===== src/rtl/pss_peak_detector.sv =====
// PSS peak detector: moving-average threshold trigger followed by a windowed local-max search.
// Optional post-search holdoff is built in when PSS_PEAK_DETECTOR_HOLDOFF_EN is defined.
module pss_peak_detector #(
    parameter int IN_DW           = 32,
    parameter int WINDOW_LEN      = 64,
    parameter int DETECTION_SHIFT = 4,
    parameter int SEARCH_LEN      = 8,
    parameter int HOLDOFF_LEN     = 128,
    parameter int CNT_DW          = 32
) (
    input  logic              clk_i,
    input  logic              reset_i,
    input  logic [IN_DW-1:0]  s_axis_in_tdata,
    input  logic              s_axis_in_tvalid,
    output logic [IN_DW-1:0]  m_axis_out_tdata,
    output logic              m_axis_out_tvalid,
    output logic [CNT_DW-1:0] peak_pos_o
);

    localparam int LOG2W   = $clog2(WINDOW_LEN);
    localparam int SUM_DW  = IN_DW + LOG2W;
    localparam int THR_DW  = IN_DW + DETECTION_SHIFT;
    localparam int SCNT_DW = $clog2(SEARCH_LEN + 1);
    localparam int WCNT_DW = $clog2(WINDOW_LEN + 1);

    localparam logic [1:0] S_IDLE   = 2'd0;
    localparam logic [1:0] S_SEARCH = 2'd1;
`ifdef PSS_PEAK_DETECTOR_HOLDOFF_EN
    localparam logic [1:0] S_HOLDOFF = 2'd2;
    localparam logic [1:0] S_AFTER   = S_HOLDOFF;
    localparam int         HCNT_DW   = $clog2(HOLDOFF_LEN + 1);
`else
    localparam logic [1:0] S_AFTER   = S_IDLE;
`endif

    if (WINDOW_LEN < 2 || (WINDOW_LEN & (WINDOW_LEN - 1)) != 0) begin : g_badWindowLen
        $error("pss_peak_detector: WINDOW_LEN must be a power of two >= 2");
    end
    if (SEARCH_LEN < 1) begin : g_badSearchLen
        $error("pss_peak_detector: SEARCH_LEN must be >= 1");
    end
    if (HOLDOFF_LEN < 1) begin : g_badHoldoffLen
        $error("pss_peak_detector: HOLDOFF_LEN must be >= 1");
    end

    logic [IN_DW-1:0]   r_buf [WINDOW_LEN];
    logic [LOG2W-1:0]   r_wrPtr;
    logic [SUM_DW-1:0]  r_sum;
    logic [CNT_DW-1:0]  r_index;
    logic [WCNT_DW-1:0] r_warmCnt;
    logic [1:0]         r_state;
    logic [SCNT_DW-1:0] r_searchCnt;
`ifdef PSS_PEAK_DETECTOR_HOLDOFF_EN
    logic [HCNT_DW-1:0] r_holdCnt;
`endif
    logic [IN_DW-1:0]   r_max;
    logic [CNT_DW-1:0]  r_maxPos;
    logic               r_outValid;
    logic [IN_DW-1:0]   r_outData;
    logic [CNT_DW-1:0]  r_outPos;

    logic [IN_DW-1:0]   w_avg;
    logic [THR_DW-1:0]  w_thresh;
    logic               w_warmDone;
    logic               w_trigger;
    logic               w_isNewMax;
    logic               w_keepMax;
    logic [IN_DW-1:0]   w_peakVal;
    logic [CNT_DW-1:0]  w_peakPos;
    logic               w_searchDone;

    // The average excludes the current sample, so it is taken from the sum before this beat's update.
    assign w_avg      = IN_DW'(r_sum >> LOG2W);
    assign w_thresh   = THR_DW'(w_avg) << DETECTION_SHIFT;
    assign w_warmDone = (r_warmCnt == WCNT_DW'(WINDOW_LEN));
    assign w_trigger  = s_axis_in_tvalid && w_warmDone && (THR_DW'(s_axis_in_tdata) > w_thresh);

    assign w_isNewMax = (s_axis_in_tdata > r_max);
    assign w_keepMax  = (r_state == S_SEARCH) && !w_isNewMax;
    assign w_peakVal  = w_keepMax ? r_max    : s_axis_in_tdata;
    assign w_peakPos  = w_keepMax ? r_maxPos : r_index;

    // A one-sample search window completes on the trigger beat itself.
    assign w_searchDone = ((r_state == S_IDLE) && w_trigger && (SEARCH_LEN == 1)) ||
                          ((r_state == S_SEARCH) && s_axis_in_tvalid &&
                           (r_searchCnt == SCNT_DW'(SEARCH_LEN - 1)));

    always_ff @(posedge clk_i) begin
        if (reset_i) begin
            for (int i = 0; i < WINDOW_LEN; i++) begin
                r_buf[i] <= '0;
            end
            r_wrPtr     <= '0;
            r_sum       <= '0;
            r_index     <= '0;
            r_warmCnt   <= '0;
            r_state     <= S_IDLE;
            r_searchCnt <= '0;
`ifdef PSS_PEAK_DETECTOR_HOLDOFF_EN
            r_holdCnt   <= '0;
`endif
            r_max       <= '0;
            r_maxPos    <= '0;
            r_outValid  <= 1'b0;
            r_outData   <= '0;
            r_outPos    <= '0;
        end else begin
            r_outValid <= 1'b0;
            if (s_axis_in_tvalid) begin
                r_buf[r_wrPtr] <= s_axis_in_tdata;
                r_wrPtr        <= r_wrPtr + LOG2W'(1);
                r_sum          <= r_sum + SUM_DW'(s_axis_in_tdata) - SUM_DW'(r_buf[r_wrPtr]);
                r_index        <= r_index + CNT_DW'(1);
                if (!w_warmDone) begin
                    r_warmCnt <= r_warmCnt + WCNT_DW'(1);
                end

                case (r_state)
                    S_IDLE: begin
                        if (w_trigger) begin
                            r_max       <= s_axis_in_tdata;
                            r_maxPos    <= r_index;
                            r_searchCnt <= SCNT_DW'(1);
                            r_state     <= S_SEARCH;
                        end
                    end
                    S_SEARCH: begin
                        r_max       <= w_peakVal;
                        r_maxPos    <= w_peakPos;
                        r_searchCnt <= r_searchCnt + SCNT_DW'(1);
                    end
`ifdef PSS_PEAK_DETECTOR_HOLDOFF_EN
                    S_HOLDOFF: begin
                        if (r_holdCnt == HCNT_DW'(HOLDOFF_LEN - 1)) begin
                            r_holdCnt <= '0;
                            r_state   <= S_IDLE;
                        end else begin
                            r_holdCnt <= r_holdCnt + HCNT_DW'(1);
                        end
                    end
`endif
                    default: r_state <= S_IDLE;
                endcase

                if (w_searchDone) begin
                    r_outValid <= 1'b1;
                    r_outData  <= w_peakVal;
                    r_outPos   <= w_peakPos;
                    r_state    <= S_AFTER;
`ifdef PSS_PEAK_DETECTOR_HOLDOFF_EN
                    r_holdCnt  <= '0;
`endif
                end
            end
        end
    end

    assign m_axis_out_tvalid = r_outValid;
    assign m_axis_out_tdata  = r_outData;
    assign peak_pos_o        = r_outPos;

endmodule


===== config.mk =====
export PLATFORM = asap7
export DESIGN_NAME = pss_peak_detector
export DESIGN_NICKNAME = d
export VERILOG_FILES = /design/src/rtl/pss_peak_detector.sv
export SDC_FILE = /design/constraint.sdc
export NUM_CORES = 2
export LEC_CHECK = 0
export ABC_CLOCK_PERIOD_IN_PS = 670
export BUFFER_PORTS_ARGS = -buffer_cell BUFx2_ASAP7_75t_R
export CORE_ASPECT_RATIO = 2
export CORE_MARGIN = 2
export CORE_UTILIZATION = 42
export CORNER = BC
export DETAILED_ROUTE_END_ITERATION = 10
export PLACE_DENSITY = 0.7
export SYNTH_ARGS = -nofsm -noshare
export SYNTH_HDL_FRONTEND = slang
export SYNTH_SLANG_ARGS = --single-unit

===== constraint.sdc =====
# times in ps, capacitances in fF
create_clock -name clk_i -period 670 [get_ports clk_i]
set_input_delay 134 -clock clk_i [delete_from_list [all_inputs] [get_ports clk_i]]
set_output_delay 134 -clock clk_i [all_outputs]
set_load 2 [all_outputs]

===== asap7_excerpts/config.mk =====
# From asap7/config.mk (excerpt)
# The design's config.mk overrides what is set with ?=.
export DONT_USE_CELLS          = *x1p*_ASAP7* *xp*_ASAP7*
export DONT_USE_CELLS          += SDF* ICG*
export PLACE_DENSITY ?= 0.60
export MIN_ROUTING_LAYER       ?= M2
export MIN_CLK_ROUTING_LAYER   ?= M4
export MAX_ROUTING_LAYER       ?= M7

===== asap7_excerpts/tech.lef =====
# From asap7/lef/asap7_tech_1x_201209.lef (excerpt)
LAYER M1
  TYPE ROUTING ;
  DIRECTION VERTICAL ;
  PITCH 0.036 ;
  WIDTH 0.018 ;
END M1
LAYER M2
  TYPE ROUTING ;
  DIRECTION HORIZONTAL ;
  WIDTH 0.018 ;
  PITCH 0.045 0.036 ;
END M2
LAYER M3
  TYPE ROUTING ;
  DIRECTION VERTICAL ;
  PITCH 0.036 ;
  WIDTH 0.018 ;
END M3
LAYER M4
  TYPE ROUTING ;
  DIRECTION HORIZONTAL ;
  PITCH 0.048 ;
  WIDTH 0.024 ;
END M4
LAYER M5
  TYPE ROUTING ;
  DIRECTION VERTICAL ;
  PITCH 0.048 ;
  WIDTH 0.024 ;
END M5
LAYER M6
  TYPE ROUTING ;
  DIRECTION HORIZONTAL ;
  PITCH 0.064 ;
  WIDTH 0.032 ;
END M6
LAYER M7
  TYPE ROUTING ;
  DIRECTION VERTICAL ;
  PITCH 0.064 ;
  WIDTH 0.032 ;
  TYPE ROUTING ;
  DIRECTION VERTICAL ;
END M7
# From asap7/lef/asap7sc7p5t_28_R_1x_220121a.lef (excerpt)
SITE asap7sc7p5t
  CLASS CORE ;
  SIZE 0.054 BY 0.270 ;
END asap7sc7p5t

===== asap7_excerpts/setRC.tcl =====
# From asap7/setRC.tcl (excerpt)
# Resistance in kohm and capacitance in fF, per um of wire. Final timing uses extracted values instead.
set_layer_rc -layer M2 -resistance 4.62311E-02 -capacitance 1.84542E-01
set_layer_rc -layer M3 -resistance 3.63251E-02 -capacitance 1.53955E-01
set_layer_rc -layer M4 -resistance 2.03083E-02 -capacitance 1.89434E-01
set_layer_rc -layer M5 -resistance 1.93005E-02 -capacitance 1.71593E-01
set_layer_rc -layer M6 -resistance 1.18619E-02 -capacitance 1.76146E-01
set_layer_rc -layer M7 -resistance 1.25311E-02 -capacitance 1.47030E-01
set_wire_rc -signal -resistance 3.23151E-02 -capacitance 1.73323E-01
set_wire_rc -clock -resistance 5.13971E-02 -capacitance 1.44549E-01

===== asap7_excerpts/cells.lib =====
/* Parts of the Liberty data used for synthesis and timing (excerpt, values as in the source).
   Cells: for some kinds of gate, the type with the most instances after synthesis. It also covers
   part of the worst setup path after layout. Some of that path's arcs have their delay table, with
   only the index points near the path's slews and loads. Where several tables fit an arc's edges,
   the slowest sets its delay; tables that set no delay on this path are left out. The other tables
   are samples, cut to their first index points. All files have the units and conditions of the
   first. Other cells, attributes and tables are omitted. */
/* asap7/lib/NLDM/asap7sc7p5t_AO_RVT_FF_nldm_211120.lib.gz */
library (asap7sc7p5t_AO_RVT_FF_nldm_211120) {
  delay_model : table_lookup;
  capacitive_load_unit (1,ff);
  leakage_power_unit : "1pW";
  time_unit : "1ps";
  voltage_unit : "1V";
  nom_temperature : 0;
  nom_voltage : 0.77;
  operating_conditions (PVT_0P77V_0C) {
    process : 1;
    temperature : 0;
    voltage : 0.77;
  }
  lu_table_template (delay_template_7x7_x1) {
    variable_1 : input_net_transition;
    variable_2 : total_output_net_capacitance;
  }
  cell (AO211x2_ASAP7_75t_R) {
    area : 0.23328;
    pin (Y) {
      direction : output;
      function : "(A1 * A2) + (B) + (C)";
      timing () {
        related_pin : "B";
        timing_sense : positive_unate;
        timing_type : combinational;
        when : "(A1 * !A2 * !C)";
        cell_fall (delay_template_7x7_x1) {
          index_1 ("5, 10");
          index_2 ("2.88, 5.76");
          values ( \
            "19.4275, 23.552", \
            "20.5558, 24.6892" \
          );
        }
      }
    }
    pin (A1) {
      direction : input;
      capacitance : 0.99904;
    }
    pin (A2) {
      direction : input;
      capacitance : 0.946684;
    }
    pin (B) {
      direction : input;
      capacitance : 0.903784;
    }
    pin (C) {
      direction : input;
      capacitance : 0.944065;
    }
  }
  cell (AO21x1_ASAP7_75t_R) {
    area : 0.08748;
    leakage_power () {
      value : 82.0151;
    }
    pin (Y) {
      direction : output;
      function : "(A1 * A2) + (B)";
    }
    pin (A1) {
      direction : input;
      capacitance : 0.620008;
    }
    pin (A2) {
      direction : input;
      capacitance : 0.634173;
    }
    pin (B) {
      direction : input;
      capacitance : 0.634463;
    }
  }
}
/* asap7/lib/NLDM/asap7sc7p5t_INVBUF_RVT_FF_nldm_220122.lib.gz */
library (asap7sc7p5t_INVBUF_RVT_FF_nldm_211120) {
  cell (BUFx2_ASAP7_75t_R) {
    area : 0.0729;
    leakage_power () {
      value : 86.9786;
    }
    pin (Y) {
      direction : output;
      function : "A";
    }
    pin (A) {
      direction : input;
      capacitance : 0.577042;
    }
  }
  cell (INVx1_ASAP7_75t_R) {
    area : 0.04374;
    leakage_power () {
      value : 32.6162;
    }
    pin (Y) {
      direction : output;
      function : "!A";
    }
    pin (A) {
      direction : input;
      capacitance : 0.683716;
    }
  }
}
/* asap7/lib/NLDM/asap7sc7p5t_OA_RVT_FF_nldm_211120.lib.gz */
library (asap7sc7p5t_OA_RVT_FF_nldm_211120) {
  lu_table_template (delay_template_7x7_x1) {
    variable_1 : input_net_transition;
    variable_2 : total_output_net_capacitance;
  }
  power_lut_template (power_template_7x7_x1) {
    variable_1 : input_transition_time;
    variable_2 : total_output_net_capacitance;
  }
  cell (OA211x2_ASAP7_75t_R) {
    area : 0.11664;
    pin (Y) {
      direction : output;
      function : "(A1 * B * C) + (A2 * B * C)";
      timing () {
        related_pin : "A2";
        timing_sense : positive_unate;
        timing_type : combinational;
        cell_fall (delay_template_7x7_x1) {
          index_1 ("10, 20, 40, 80, 160, 320");
          index_2 ("1.44, 2.88, 5.76");
          values ( \
            "23.5575, 26.3436, 30.8953", \
            "26.6167, 29.4031, 33.9049", \
            "32.2548, 35.0184, 39.5436", \
            "40.6716, 43.6046, 48.3554", \
            "52.8442, 56.0481, 61.1071", \
            "70.808, 74.3536, 79.8881" \
          );
        }
      }
    }
    pin (A1) {
      direction : input;
      capacitance : 0.541166;
    }
    pin (A2) {
      direction : input;
      capacitance : 0.570419;
    }
    pin (B) {
      direction : input;
      capacitance : 0.437017;
    }
    pin (C) {
      direction : input;
      capacitance : 0.447261;
    }
  }
  cell (OA21x2_ASAP7_75t_R) {
    area : 0.10206;
    leakage_power () {
      value : 118.393;
    }
    pin (Y) {
      direction : output;
      function : "(A1 * B) + (A2 * B)";
      internal_power () {
        related_pin : "B";
        when : "(!A1 * A2)";
        rise_power (power_template_7x7_x1) {
          index_1 ("5, 10");
          index_2 ("1.44, 2.88, 5.76");
          values ( \
            "0.2211, 0.231332, 0.242734", \
            "0.215092, 0.224645, 0.236653" \
          );
        }
      }
    }
    pin (A1) {
      direction : input;
      capacitance : 0.618357;
    }
    pin (A2) {
      direction : input;
      capacitance : 0.64849;
    }
    pin (B) {
      direction : input;
      capacitance : 0.636321;
    }
  }
}
/* asap7/lib/NLDM/asap7sc7p5t_SIMPLE_RVT_FF_nldm_211120.lib.gz */
library (asap7sc7p5t_SIMPLE_RVT_FF_nldm_250407) {
  lu_table_template (delay_template_7x7) {
    variable_1 : input_net_transition;
    variable_2 : total_output_net_capacitance;
  }
  cell (AND3x1_ASAP7_75t_R) {
    area : 0.08748;
    pin (Y) {
      direction : output;
      function : "(A * B * C)";
      timing () {
        related_pin : "B";
        timing_sense : positive_unate;
        timing_type : combinational;
        cell_fall (delay_template_7x7) {
          index_1 ("10, 20");
          index_2 ("1.44, 2.88");
          values ( \
            "14.4225, 17.9346", \
            "17.1399, 20.6945" \
          );
        }
      }
    }
    pin (A) {
      direction : input;
      capacitance : 0.653322;
    }
    pin (B) {
      direction : input;
      capacitance : 0.612447;
    }
    pin (C) {
      direction : input;
      capacitance : 0.645417;
    }
  }
  cell (FAx1_ASAP7_75t_R) {
    area : 0.20412;
    pin (CON) {
      direction : output;
      function : "(!A * !B) + (!A * !CI) + (!B * !CI)";
    }
    pin (SN) {
      direction : output;
      function : "(A * B * !CI) + (A * !B * CI) + (!A * B * CI) + (!A * !B * !CI)";
      timing () {
        related_pin : "CON";
        timing_sense : negative_unate;
        timing_type : combinational_rise;
        when : "(!A * !B * CI)";
        cell_rise (delay_template_7x7) {
          index_1 ("20, 40, 80, 160");
          index_2 ("1.44, 2.88");
          values ( \
            "16.15, 21.8342", \
            "21.0538, 28.2091", \
            "27.6352, 37.2531", \
            "36.6809, 49.4258" \
          );
        }
      }
    }
    pin (A) {
      direction : input;
      capacitance : 2.04328;
    }
    pin (B) {
      direction : input;
      capacitance : 2.24198;
    }
    pin (CI) {
      direction : input;
      capacitance : 1.65129;
    }
  }
  cell (OR3x1_ASAP7_75t_R) {
    area : 0.08748;
    pin (Y) {
      direction : output;
      function : "(A) + (B) + (C)";
      timing () {
        related_pin : "B";
        timing_sense : positive_unate;
        timing_type : combinational;
        cell_fall (delay_template_7x7) {
          index_1 ("5, 10, 20");
          index_2 ("0.72, 1.44, 2.88");
          values ( \
            "19.2169, 21.7814, 26.0397", \
            "20.2748, 22.8326, 27.0857", \
            "22.4748, 25.0305, 29.2927" \
          );
        }
      }
    }
    pin (A) {
      direction : input;
      capacitance : 0.653695;
    }
    pin (B) {
      direction : input;
      capacitance : 0.613187;
    }
    pin (C) {
      direction : input;
      capacitance : 0.646268;
    }
  }
}
/* asap7/lib/NLDM/asap7sc7p5t_SEQ_RVT_FF_nldm_220123.lib */
library (asap7sc7p5t_SEQ_RVT_FF_nldm_220123) {
  lu_table_template (delay_template_7x7) {
    variable_1 : input_net_transition;
    variable_2 : total_output_net_capacitance;
  }
  power_lut_template (passive_power_template_7x1) {
    variable_1 : input_transition_time;
  }
  cell (DFFHQNx1_ASAP7_75t_R) {
    area : 0.2916;
    leakage_power () {
      value : 150.698;
    }
    pin (QN) {
      direction : output;
      function : "IQN";
    }
    pin (CLK) {
      direction : input;
      capacitance : 0.52201;
      internal_power () {
        when : "(!D * !QN)";
        fall_power (passive_power_template_7x1) {
          index_1 ("5, 10");
          values ( \
            "0.729938, 0.724046" \
          );
        }
      }
    }
    pin (D) {
      direction : input;
      capacitance : 0.62135;
    }
    ff (IQN,IQNN) {
      clocked_on : "CLK";
      next_state : "!D";
    }
  }
  cell (DFFHQNx3_ASAP7_75t_R) {
    area : 0.32076;
    pin (QN) {
      direction : output;
      function : "IQN";
      timing () {
        related_pin : "CLK";
        timing_sense : non_unate;
        timing_type : rising_edge;
        cell_fall (delay_template_7x7) {
          index_1 ("10, 20");
          index_2 ("11.52, 23.04");
          values ( \
            "64.429, 77.0307", \
            "67.1793, 79.7628" \
          );
        }
      }
    }
    pin (CLK) {
      direction : input;
      capacitance : 0.522174;
    }
    pin (D) {
      direction : input;
      capacitance : 0.621641;
    }
    ff (IQN,IQNN) {
      clocked_on : "CLK";
      next_state : "!D";
    }
  }
}

=== Word level (Yosys, flattened, before mapping) ===
Memories as Yosys holds them, arrays and structs flattened. A register that Yosys moved wholly into a read port is not among the register bits.
Index checks and enable logic that the tools add are counted.

* Logic and storage cells: 64
* RAM bits: 2048
* Memories kept: 1
* Input port bits: 35
* Register bits: 218

{| class="wikitable"
|+ Memories
! memory !! depth !! width !! read ports !! clocked after memory_dff !! wr ports !! line !! source
|-
| r_buf || 64 || 32 || 1 || 1 || 64 || 46 || <nowiki>logic [IN_DW-1:0] r_buf [WINDOW_LEN];</nowiki>
|}

* $lt $le $gt $ge: 2
* Add/subtract/negate cells: 6
* Reductions and logical operators: 14
* Bitwise logic cells: 2
* Equality and inequality tests: 6
* Multiplexer cells: 22

{| class="wikitable"
|+ Operators by type and width
! operator !! number
|-
| 32-bit two-way mux || 5
|-
| 32-bit case mux with 2 select lines || 2
|-
| 38-bit by 32-bit adder with 38-bit output || 1
|-
| 38-bit by 32-bit subtractor with 38-bit output || 1
|-
| 32-bit by 36-bit greater-than comparator with 1-bit output || 1
|-
| 32-bit by 1-bit adder with 32-bit output, second input constant || 1
|-
| 32-bit greater-than comparator || 1
|-
| 32-bit OR reduction || 1
|-
| 6-bit two-way mux || 3
|-
| 4-bit case mux with 2 select lines || 1
|-
| 7-bit by 1-bit adder with 7-bit output, second input constant || 1
|-
| 7-bit equality test, second input constant || 1
|-
| 1-bit two-way mux || 7
|-
| 6-bit by 1-bit adder with 6-bit output, second input constant || 1
|-
| 3-bit AND reduction || 2
|-
| 1-bit logical AND || 5
|-
| 4-bit by 1-bit adder with 4-bit output, second input constant || 1
|-
| 4-bit by 3-bit equality test with 1-bit output, second input constant || 1
|-
| 2-bit two-way mux || 2
|-
| 4-bit two-way mux || 1
|-
| 2-bit != test, second input constant || 2
|-
| 2-bit case mux with 2 select lines || 1
|-
| 2-bit AND reduction || 2
|-
| 3-bit != test, second input constant || 1
|-
| 6 further kinds || 7
|}

=== Logic depth before layout (Yosys ltp) ===
* Word-level depth: 6
* Gate-level depth with buffers: 28
* Gate-level depth less buffers: 24

=== Worst setup path before layout ===
Ideal clock, no wire load.

* Path type: register -> register
* From: register (tool-made name)
* To: register r_sum[36]
* Data arrival time: 618.8 ps
* Library setup time: 15.0 ps
* Path slack: 36.1 ps
* Stages on the path, launching flop included: 28
* Buffers on the path: 6
* Cells stage by stage: DFFHQNx1 -> BUFx2 -> BUFx2 -> BUFx2 -> BUFx2 -> BUFx2 -> BUFx2 -> OA211x2 -> OR3x1 -> AND3x1 -> OAI21x1 -> AND3x1 -> NOR2x1 -> FAx1 -> INVx1 -> FAx1 -> MAJx2 -> MAJx2 -> AO32x1 -> AO32x1 -> AO22x1 -> AO211x2 -> AO211x2 -> NAND2x1 -> AND4x1 -> OA21x2 -> XNOR2x2 -> AND2x2

{| class="wikitable"
|+ RTL lines
! what !! line !! source
|-
| end signal: assignment || 112 || <nowiki>r_sum <= r_sum + SUM_DW'(s_axis_in_tdata) - SUM_DW'(r_buf[r_wrPtr]);</nowiki>
|-
| end: declaration || 48 || <nowiki>logic [SUM_DW-1:0] r_sum;</nowiki>
|}

=== Use of the excerpt's cells after synthesis ===
{| class="wikitable"
|+ Instances and area
! library cell !! number !! area of all instances (µm²)
|-
| DFFHQNx1 || 2271 || 662.224
|-
| OA21x2 || 1944 || 198.405
|-
| BUFx2 || 1480 || 107.892
|-
| AO21x1 || 1299 || 113.637
|-
| INVx1 || 801 || 35.036
|-
| OA211x2 || 708 || 82.581
|-
| OR3x1 || 479 || 41.903
|-
| AND3x1 || 224 || 19.596
|-
| FAx1 || 32 || 6.532
|-
| AO211x2 || 2 || 0.467
|-
| types not in the excerpt (34) || 3803 || 414.320
|-
| all cells || 13043 || 1682.590
|}

=== Worst setup path after layout, arc by arc ===
Loads are pin plus wire capacitance. Wire resistance can move a delay away from a plain table lookup.

* Path type: register -> register
* Launch clock arrival: 98.2 ps

{| class="wikitable"
|+ Arc by arc
! library cell !! pins !! transitions !! input wire delay (ps) !! input transition (ps) !! fanout !! load capacitance (fF) !! cell delay (ps)
|-
| DFFHQNx3 || CLK to QN || rise to fall || 0.0 || 19.5 || 7 || 12.86 || 68.1
|-
| BUFx6f || A to Y || fall to fall || 0.8 || 41.0 || 39 || 55.17 || 28.4
|-
| BUFx6f || A to Y || fall to fall || 33.9 || 116.7 || 74 || 67.18 || 37.7
|-
| OA211x2 || A2 to Y || fall to fall || 61.0 || 193.7 || 1 || 0.79 || 55.1
|-
| OR3x1 || B to Y || fall to fall || 0.1 || 13.6 || 1 || 0.72 || 21.1
|-
| AND3x1 || C to Y || fall to fall || 0.1 || 10.2 || 1 || 1.90 || 16.1
|-
| OR3x1 || C to Y || fall to fall || 0.4 || 15.1 || 1 || 1.21 || 23.2
|-
| AND3x1 || B to Y || fall to fall || 0.2 || 12.7 || 1 || 1.66 || 15.6
|-
| NOR2x1 || A to Y || fall to rise || 0.3 || 13.1 || 1 || 5.05 || 19.3
|-
| FAx1 || CI to CON || rise to fall || 2.1 || 35.3 || 3 || 2.98 || 29.4
|-
| FAx1 || CON to SN || fall to rise || 0.0 || 42.1 || 2 || 2.41 || 26.2
|-
| XOR2x2 || B to Y || rise to fall || 0.3 || 58.2 || 2 || 1.76 || 29.4
|-
| OA211x2 || C to Y || fall to fall || 0.2 || 10.6 || 2 || 1.72 || 29.4
|-
| AO32x1 || A3 to Y || fall to fall || 0.2 || 11.9 || 2 || 2.01 || 27.4
|-
| OA211x2 || A2 to Y || fall to fall || 0.2 || 15.8 || 1 || 0.96 || 24.4
|-
| AO211x2 || B to Y || fall to fall || 0.0 || 9.8 || 2 || 3.14 || 20.7
|-
| BUFx6f || A to Y || fall to fall || 0.5 || 12.8 || 2 || 1.85 || 13.6
|-
| AO21x1 || A1 to Y || fall to fall || 0.1 || 5.0 || 1 || 1.37 || 16.2
|-
| OR2x2 || A to Y || fall to fall || 0.2 || 10.5 || 2 || 1.74 || 18.4
|-
| AO21x1 || A2 to Y || fall to fall || 0.1 || 8.8 || 1 || 1.30 || 16.3
|-
| XOR2x2 || B to Y || fall to rise || 0.1 || 10.0 || 1 || 0.63 || 23.9
|-
| OA211x2 || A2 to Y || rise to rise || 0.0 || 6.5 || 1 || 0.67 || 17.7
|}

* Data arrival time: 776.6 ps
* Required time: 751.1 ps
* Path slack: -25.5 ps

==> flow_metrics.env <==
export IMPL_status="complete, but fails checks"
export IMPL_failed_checks="max-slew violations, negative setup slack"
export IMPL_grt_max_degree=114
export IMPL_synth_seq_area_share=0.394
export IMPL_netSwitchingFraction=0.270
export IMPL_wl_m2_mm=13.7
export IMPL_htree_levels=3
export IMPL_slowest_delay_ps=68
export IMPL_synthCells=13043
export IMPL_cp_num_buf_inv=3
export IMPL_crit_path_frequent_cell="OA211x2"
export IMPL_port_buffers=99
export IMPL_final_setup_viol_count=8
export IMPL_fin_nets=12319
export IMPL_die_h_um=93.5
export IMPL_drv_slew=35
export IMPL_cp_data_required_time_ps=751
export IMPL_drcViolationCount=0
export IMPL_cts_buffer_depth=3
export IMPL_viasPerCell=9.05
export IMPL_cts_tree="built"
export IMPL_synth_xor_area_frac=0.0116
export IMPL_min_delay_start="peak_pos_o[8]"
export IMPL_synth_adder_area_share=0.00630
export IMPL_routed_wl_m4_mm=3.72
export IMPL_p_int_mw=9.13
export IMPL_drtIter0Drc=2723
export IMPL_finalHoldViolCount=0
export IMPL_placed_area_um2=1660
export IMPL_holdWs_ps=40.6
export IMPL_post_place_ws_ps=15.5
export IMPL_final_cells=13160
export IMPL_dr_wl_m3_mm=25.8
export IMPL_hold_depth=1
export IMPL_synthFlopType="DFFHQNx1"
export IMPL_cts_root_buffer="BUFx24"
export IMPL_finClkSkew_ps=26.5
export IMPL_drt_pass1_iterations=5
export IMPL_clk_latency_ps=114
export IMPL_power_net_switching_mw=3.38
export IMPL_hold_buffers=0
export IMPL_whs_endpoint="peak_pos_o[8]"
export IMPL_io_pin_count=100
export IMPL_path_clk_slew_ps=20
export IMPL_cp_num_cells=20
export IMPL_cp_max_fo=74
export IMPL_synth_cell_types=44
export IMPL_r2r_cells=20
export IMPL_critical_path_arrival_ps=777
export IMPL_routed_wl_mm=44.8
export IMPL_pwr_share_comb=0.231
export IMPL_wl_per_cell_um=3.40
export IMPL_worst_path_max_delay_cell="DFFHQNx3"
export IMPL_drtAntennaViolNets=0
export IMPL_dpl_cell_count=12970
export IMPL_timing_max_cap_violations=0
export IMPL_p_seq_frac=0.423
export IMPL_tightest_slew_ps=349
export IMPL_synth_comb_area_leader="compound AO/OA/AOI/OAI gates"
export IMPL_rows=330
export IMPL_top_layer_used="M6"
export IMPL_hpwl_mm=29.7
export IMPL_gp_congestion=0.595
export IMPL_critPathLaunchType="register"
export IMPL_die_width_um=48.8
export IMPL_fin_util=0.432
export IMPL_syn_nets=13110
export IMPL_antenna_cells=0
export IMPL_rrSetupSlack_ps=-25
export IMPL_synth_area_per_cell_um2=0.129
export IMPL_dieArea_um2=4560
export IMPL_clock_sinks=2271
export IMPL_ys_ff_latch=2271
export IMPL_syn_cell_area_um2=1680
export IMPL_endpoint_kind="register"
export IMPL_grt_pass1_vias=103350
export IMPL_synthArstFlopShare=0
export IMPL_p_per_area_nw_per_um2=7280
export IMPL_post_synth_and_or_nand_nor_area_fraction=0.115
export IMPL_p_total_mw=12.5
export IMPL_design_area_um2=1720
export IMPL_max_freq_mhz=1440
export IMPL_grt_total_usage=0.113
export IMPL_cts_buffers=97
export IMPL_finalSetupTns_ps=-92.8
export IMPL_grt_pass1_wl_mm=64.2
export IMPL_syn_to_final_growth_pct=2.17
export IMPL_rr_endpoint="r_sum[30]"
export IMPL_synth_compound_area_frac=0.389
export IMPL_layout_setup_ws_ps=-25.5
export IMPL_hold_class="reg -> reg"
export IMPL_period_share=1.04
export IMPL_vias=119102
export IMPL_crit_path_cell_trace="BUFx6f -> BUFx6f -> OA211x2 -> OR3x1 -> AND3x1 -> OR3x1 -> AND3x1 -> NOR2x1 -> FAx1 -> XOR2x2 -> OA211x2 -> AO32x1 -> OA211x2 -> AO211x2 -> BUFx6f -> AO21x1 -> OR2x2 -> AO21x1 -> XOR2x2 -> OA211x2"
export IMPL_slew_headroom=-0.0897
export IMPL_synth_warnings=1
export IMPL_fill_cells=18658
export IMPL_grt_overflow=0
export IMPL_criticalPathCategory="reg -> reg"
export IMPL_cpLargestDelayFamily="compound AO/OA/AOI/OAI gates"
export IMPL_vdd_ir_drop_max_uv=4220
export IMPL_core_um2=3980
export IMPL_period_minus_slack_ps=695
export IMPL_clkPwrFrac=0.346
export IMPL_initial_core_util=0.423
export IMPL_drive_above_1_share=0.364
export IMPL_leakagePower_nw=1230
[cells by family after synthesis]
logic type               after synthesis
adder cells (fa/ha/maj)               63
XOR/XNOR                             121
AND/OR/NAND/NOR                     2190
AO/OA/AOI/OAI                       6114
flip-flops                          2271
buffers and inverters               2284
[layer usage]
layer / GRT usage / vias up
M4: 0.0144 / 625
M1: - / 43432
M7: 0 / -
M3: 0.278 / 6598
M2: 0.219 / 68431
M6: 0 / 0
M5: 0.0249 / 16
[final cells by class]
| class | count | area, um^2 | area share |
|---|---|---|---|
| tap | 826 | 24.1 | 0.0140 |
| clock buffer | 153 | 54.7 | 0.0318 |
| timing repair buffer | 592 | 59.9 | 0.0348 |
| inverter | 802 | 35.3 | 0.0205 |
| multi-input combinational | 8488 | 879 | 0.511 |
| clock inverter | 28 | 4.02 | 0.00234 |
| sequential | 2271 | 662 | 0.385 |
[sequential cells by signal, summed over array words and instances, names as in the netlist, named ones only]
name               cells
r_buf               2048
r_sum                 38
m_axis_out_tdata      32
peak_pos_o            32
r_index               32
r_maxPos              32
r_max                 32
r_warmCnt              7
r_wrPtr                6
r_searchCnt            4
m_axis_out_tvalid      1
r_state                1
[worst max-delay path by stage]
stage | to | slack [ps]
2_1_floorplan | r_sum[36] | 36
3_3_place_gp | r_sum[36] | 16
3_5_place_dp | r_sum[36] | 16
4_1_cts | r_sum[30] | 0.09
5_1_grt | r_sum[26] | -2
6_report | r_sum[30] | -25
[cells in the mapped netlist, types with 4 or more instances]
master       n  area, um^2
AND2x2     710        62.1
AND3x1     224        19.6
AND4x1      14        1.43
AO21x1    1299         114
AO221x1     11        1.60
AO22x1      48        6.30
AO32x1     148        17.3
AOI211x1    73        12.8
AOI21x1     30        3.50
AOI22x1     20        2.92
BUFx2     1480         108
DFFHQNx1  2271         662
FAx1        32        6.53
INVx1      801        35.0
MAJx2       31        4.07
NAND2x1    552        48.3
NAND3x1      4       0.642
NOR2x1      44        3.85
OA211x2    708        82.6
OA21x2    1944         198
OA31x2       5        1.09
OAI21x1   1816         212
OR2x2      123        10.8
OR3x1      479        41.9
OR4x1       25        2.55
OR5x1        7       0.816
XNOR2x2     53        8.50
XOR2x2      66        10.6
[power by group through the flow]
| stage | sequential [mW] | combinational (mW) | clock, mW |
|---|---|---|---|
| floorplan | 5.46 | 2.48 | 0 |
| global placement | 5.48 | 2.84 | 0 |
| detailed placement | 5.48 | 2.84 | 0 |
| CTS | 5.30 | 2.85 | 4.35 |
| global route | 5.29 | 2.97 | 4.45 |
| finish | 5.29 | 2.89 | 4.33 |
[repair_timing]
action                     4_1_cts  5_1_grt
setup endpoints to repair        0       11
gates resized for setup          0        7
setup buffers                    0        8
[cell usage in the layout, fill, tap and decap left out, types with 123 or more instances in the layout]
| master | instances |
|---|---|
| BUFx3 | 342 |
| AND3x1 | 221 |
| BUFx6f | 147 |
| OA211x2 | 708 |
| NAND2x1 | 531 |
| OAI21x1 | 1816 |
| OR2x2 | 123 |
| DFFHQNx1 | 2266 |
| AND2x2 | 710 |
| AO21x1 | 1298 |
| INVx1 | 794 |
| OR3x1 | 456 |
| OA21x2 | 1944 |
| AO32x1 | 147 |
(Power assumes the default switching activity.)
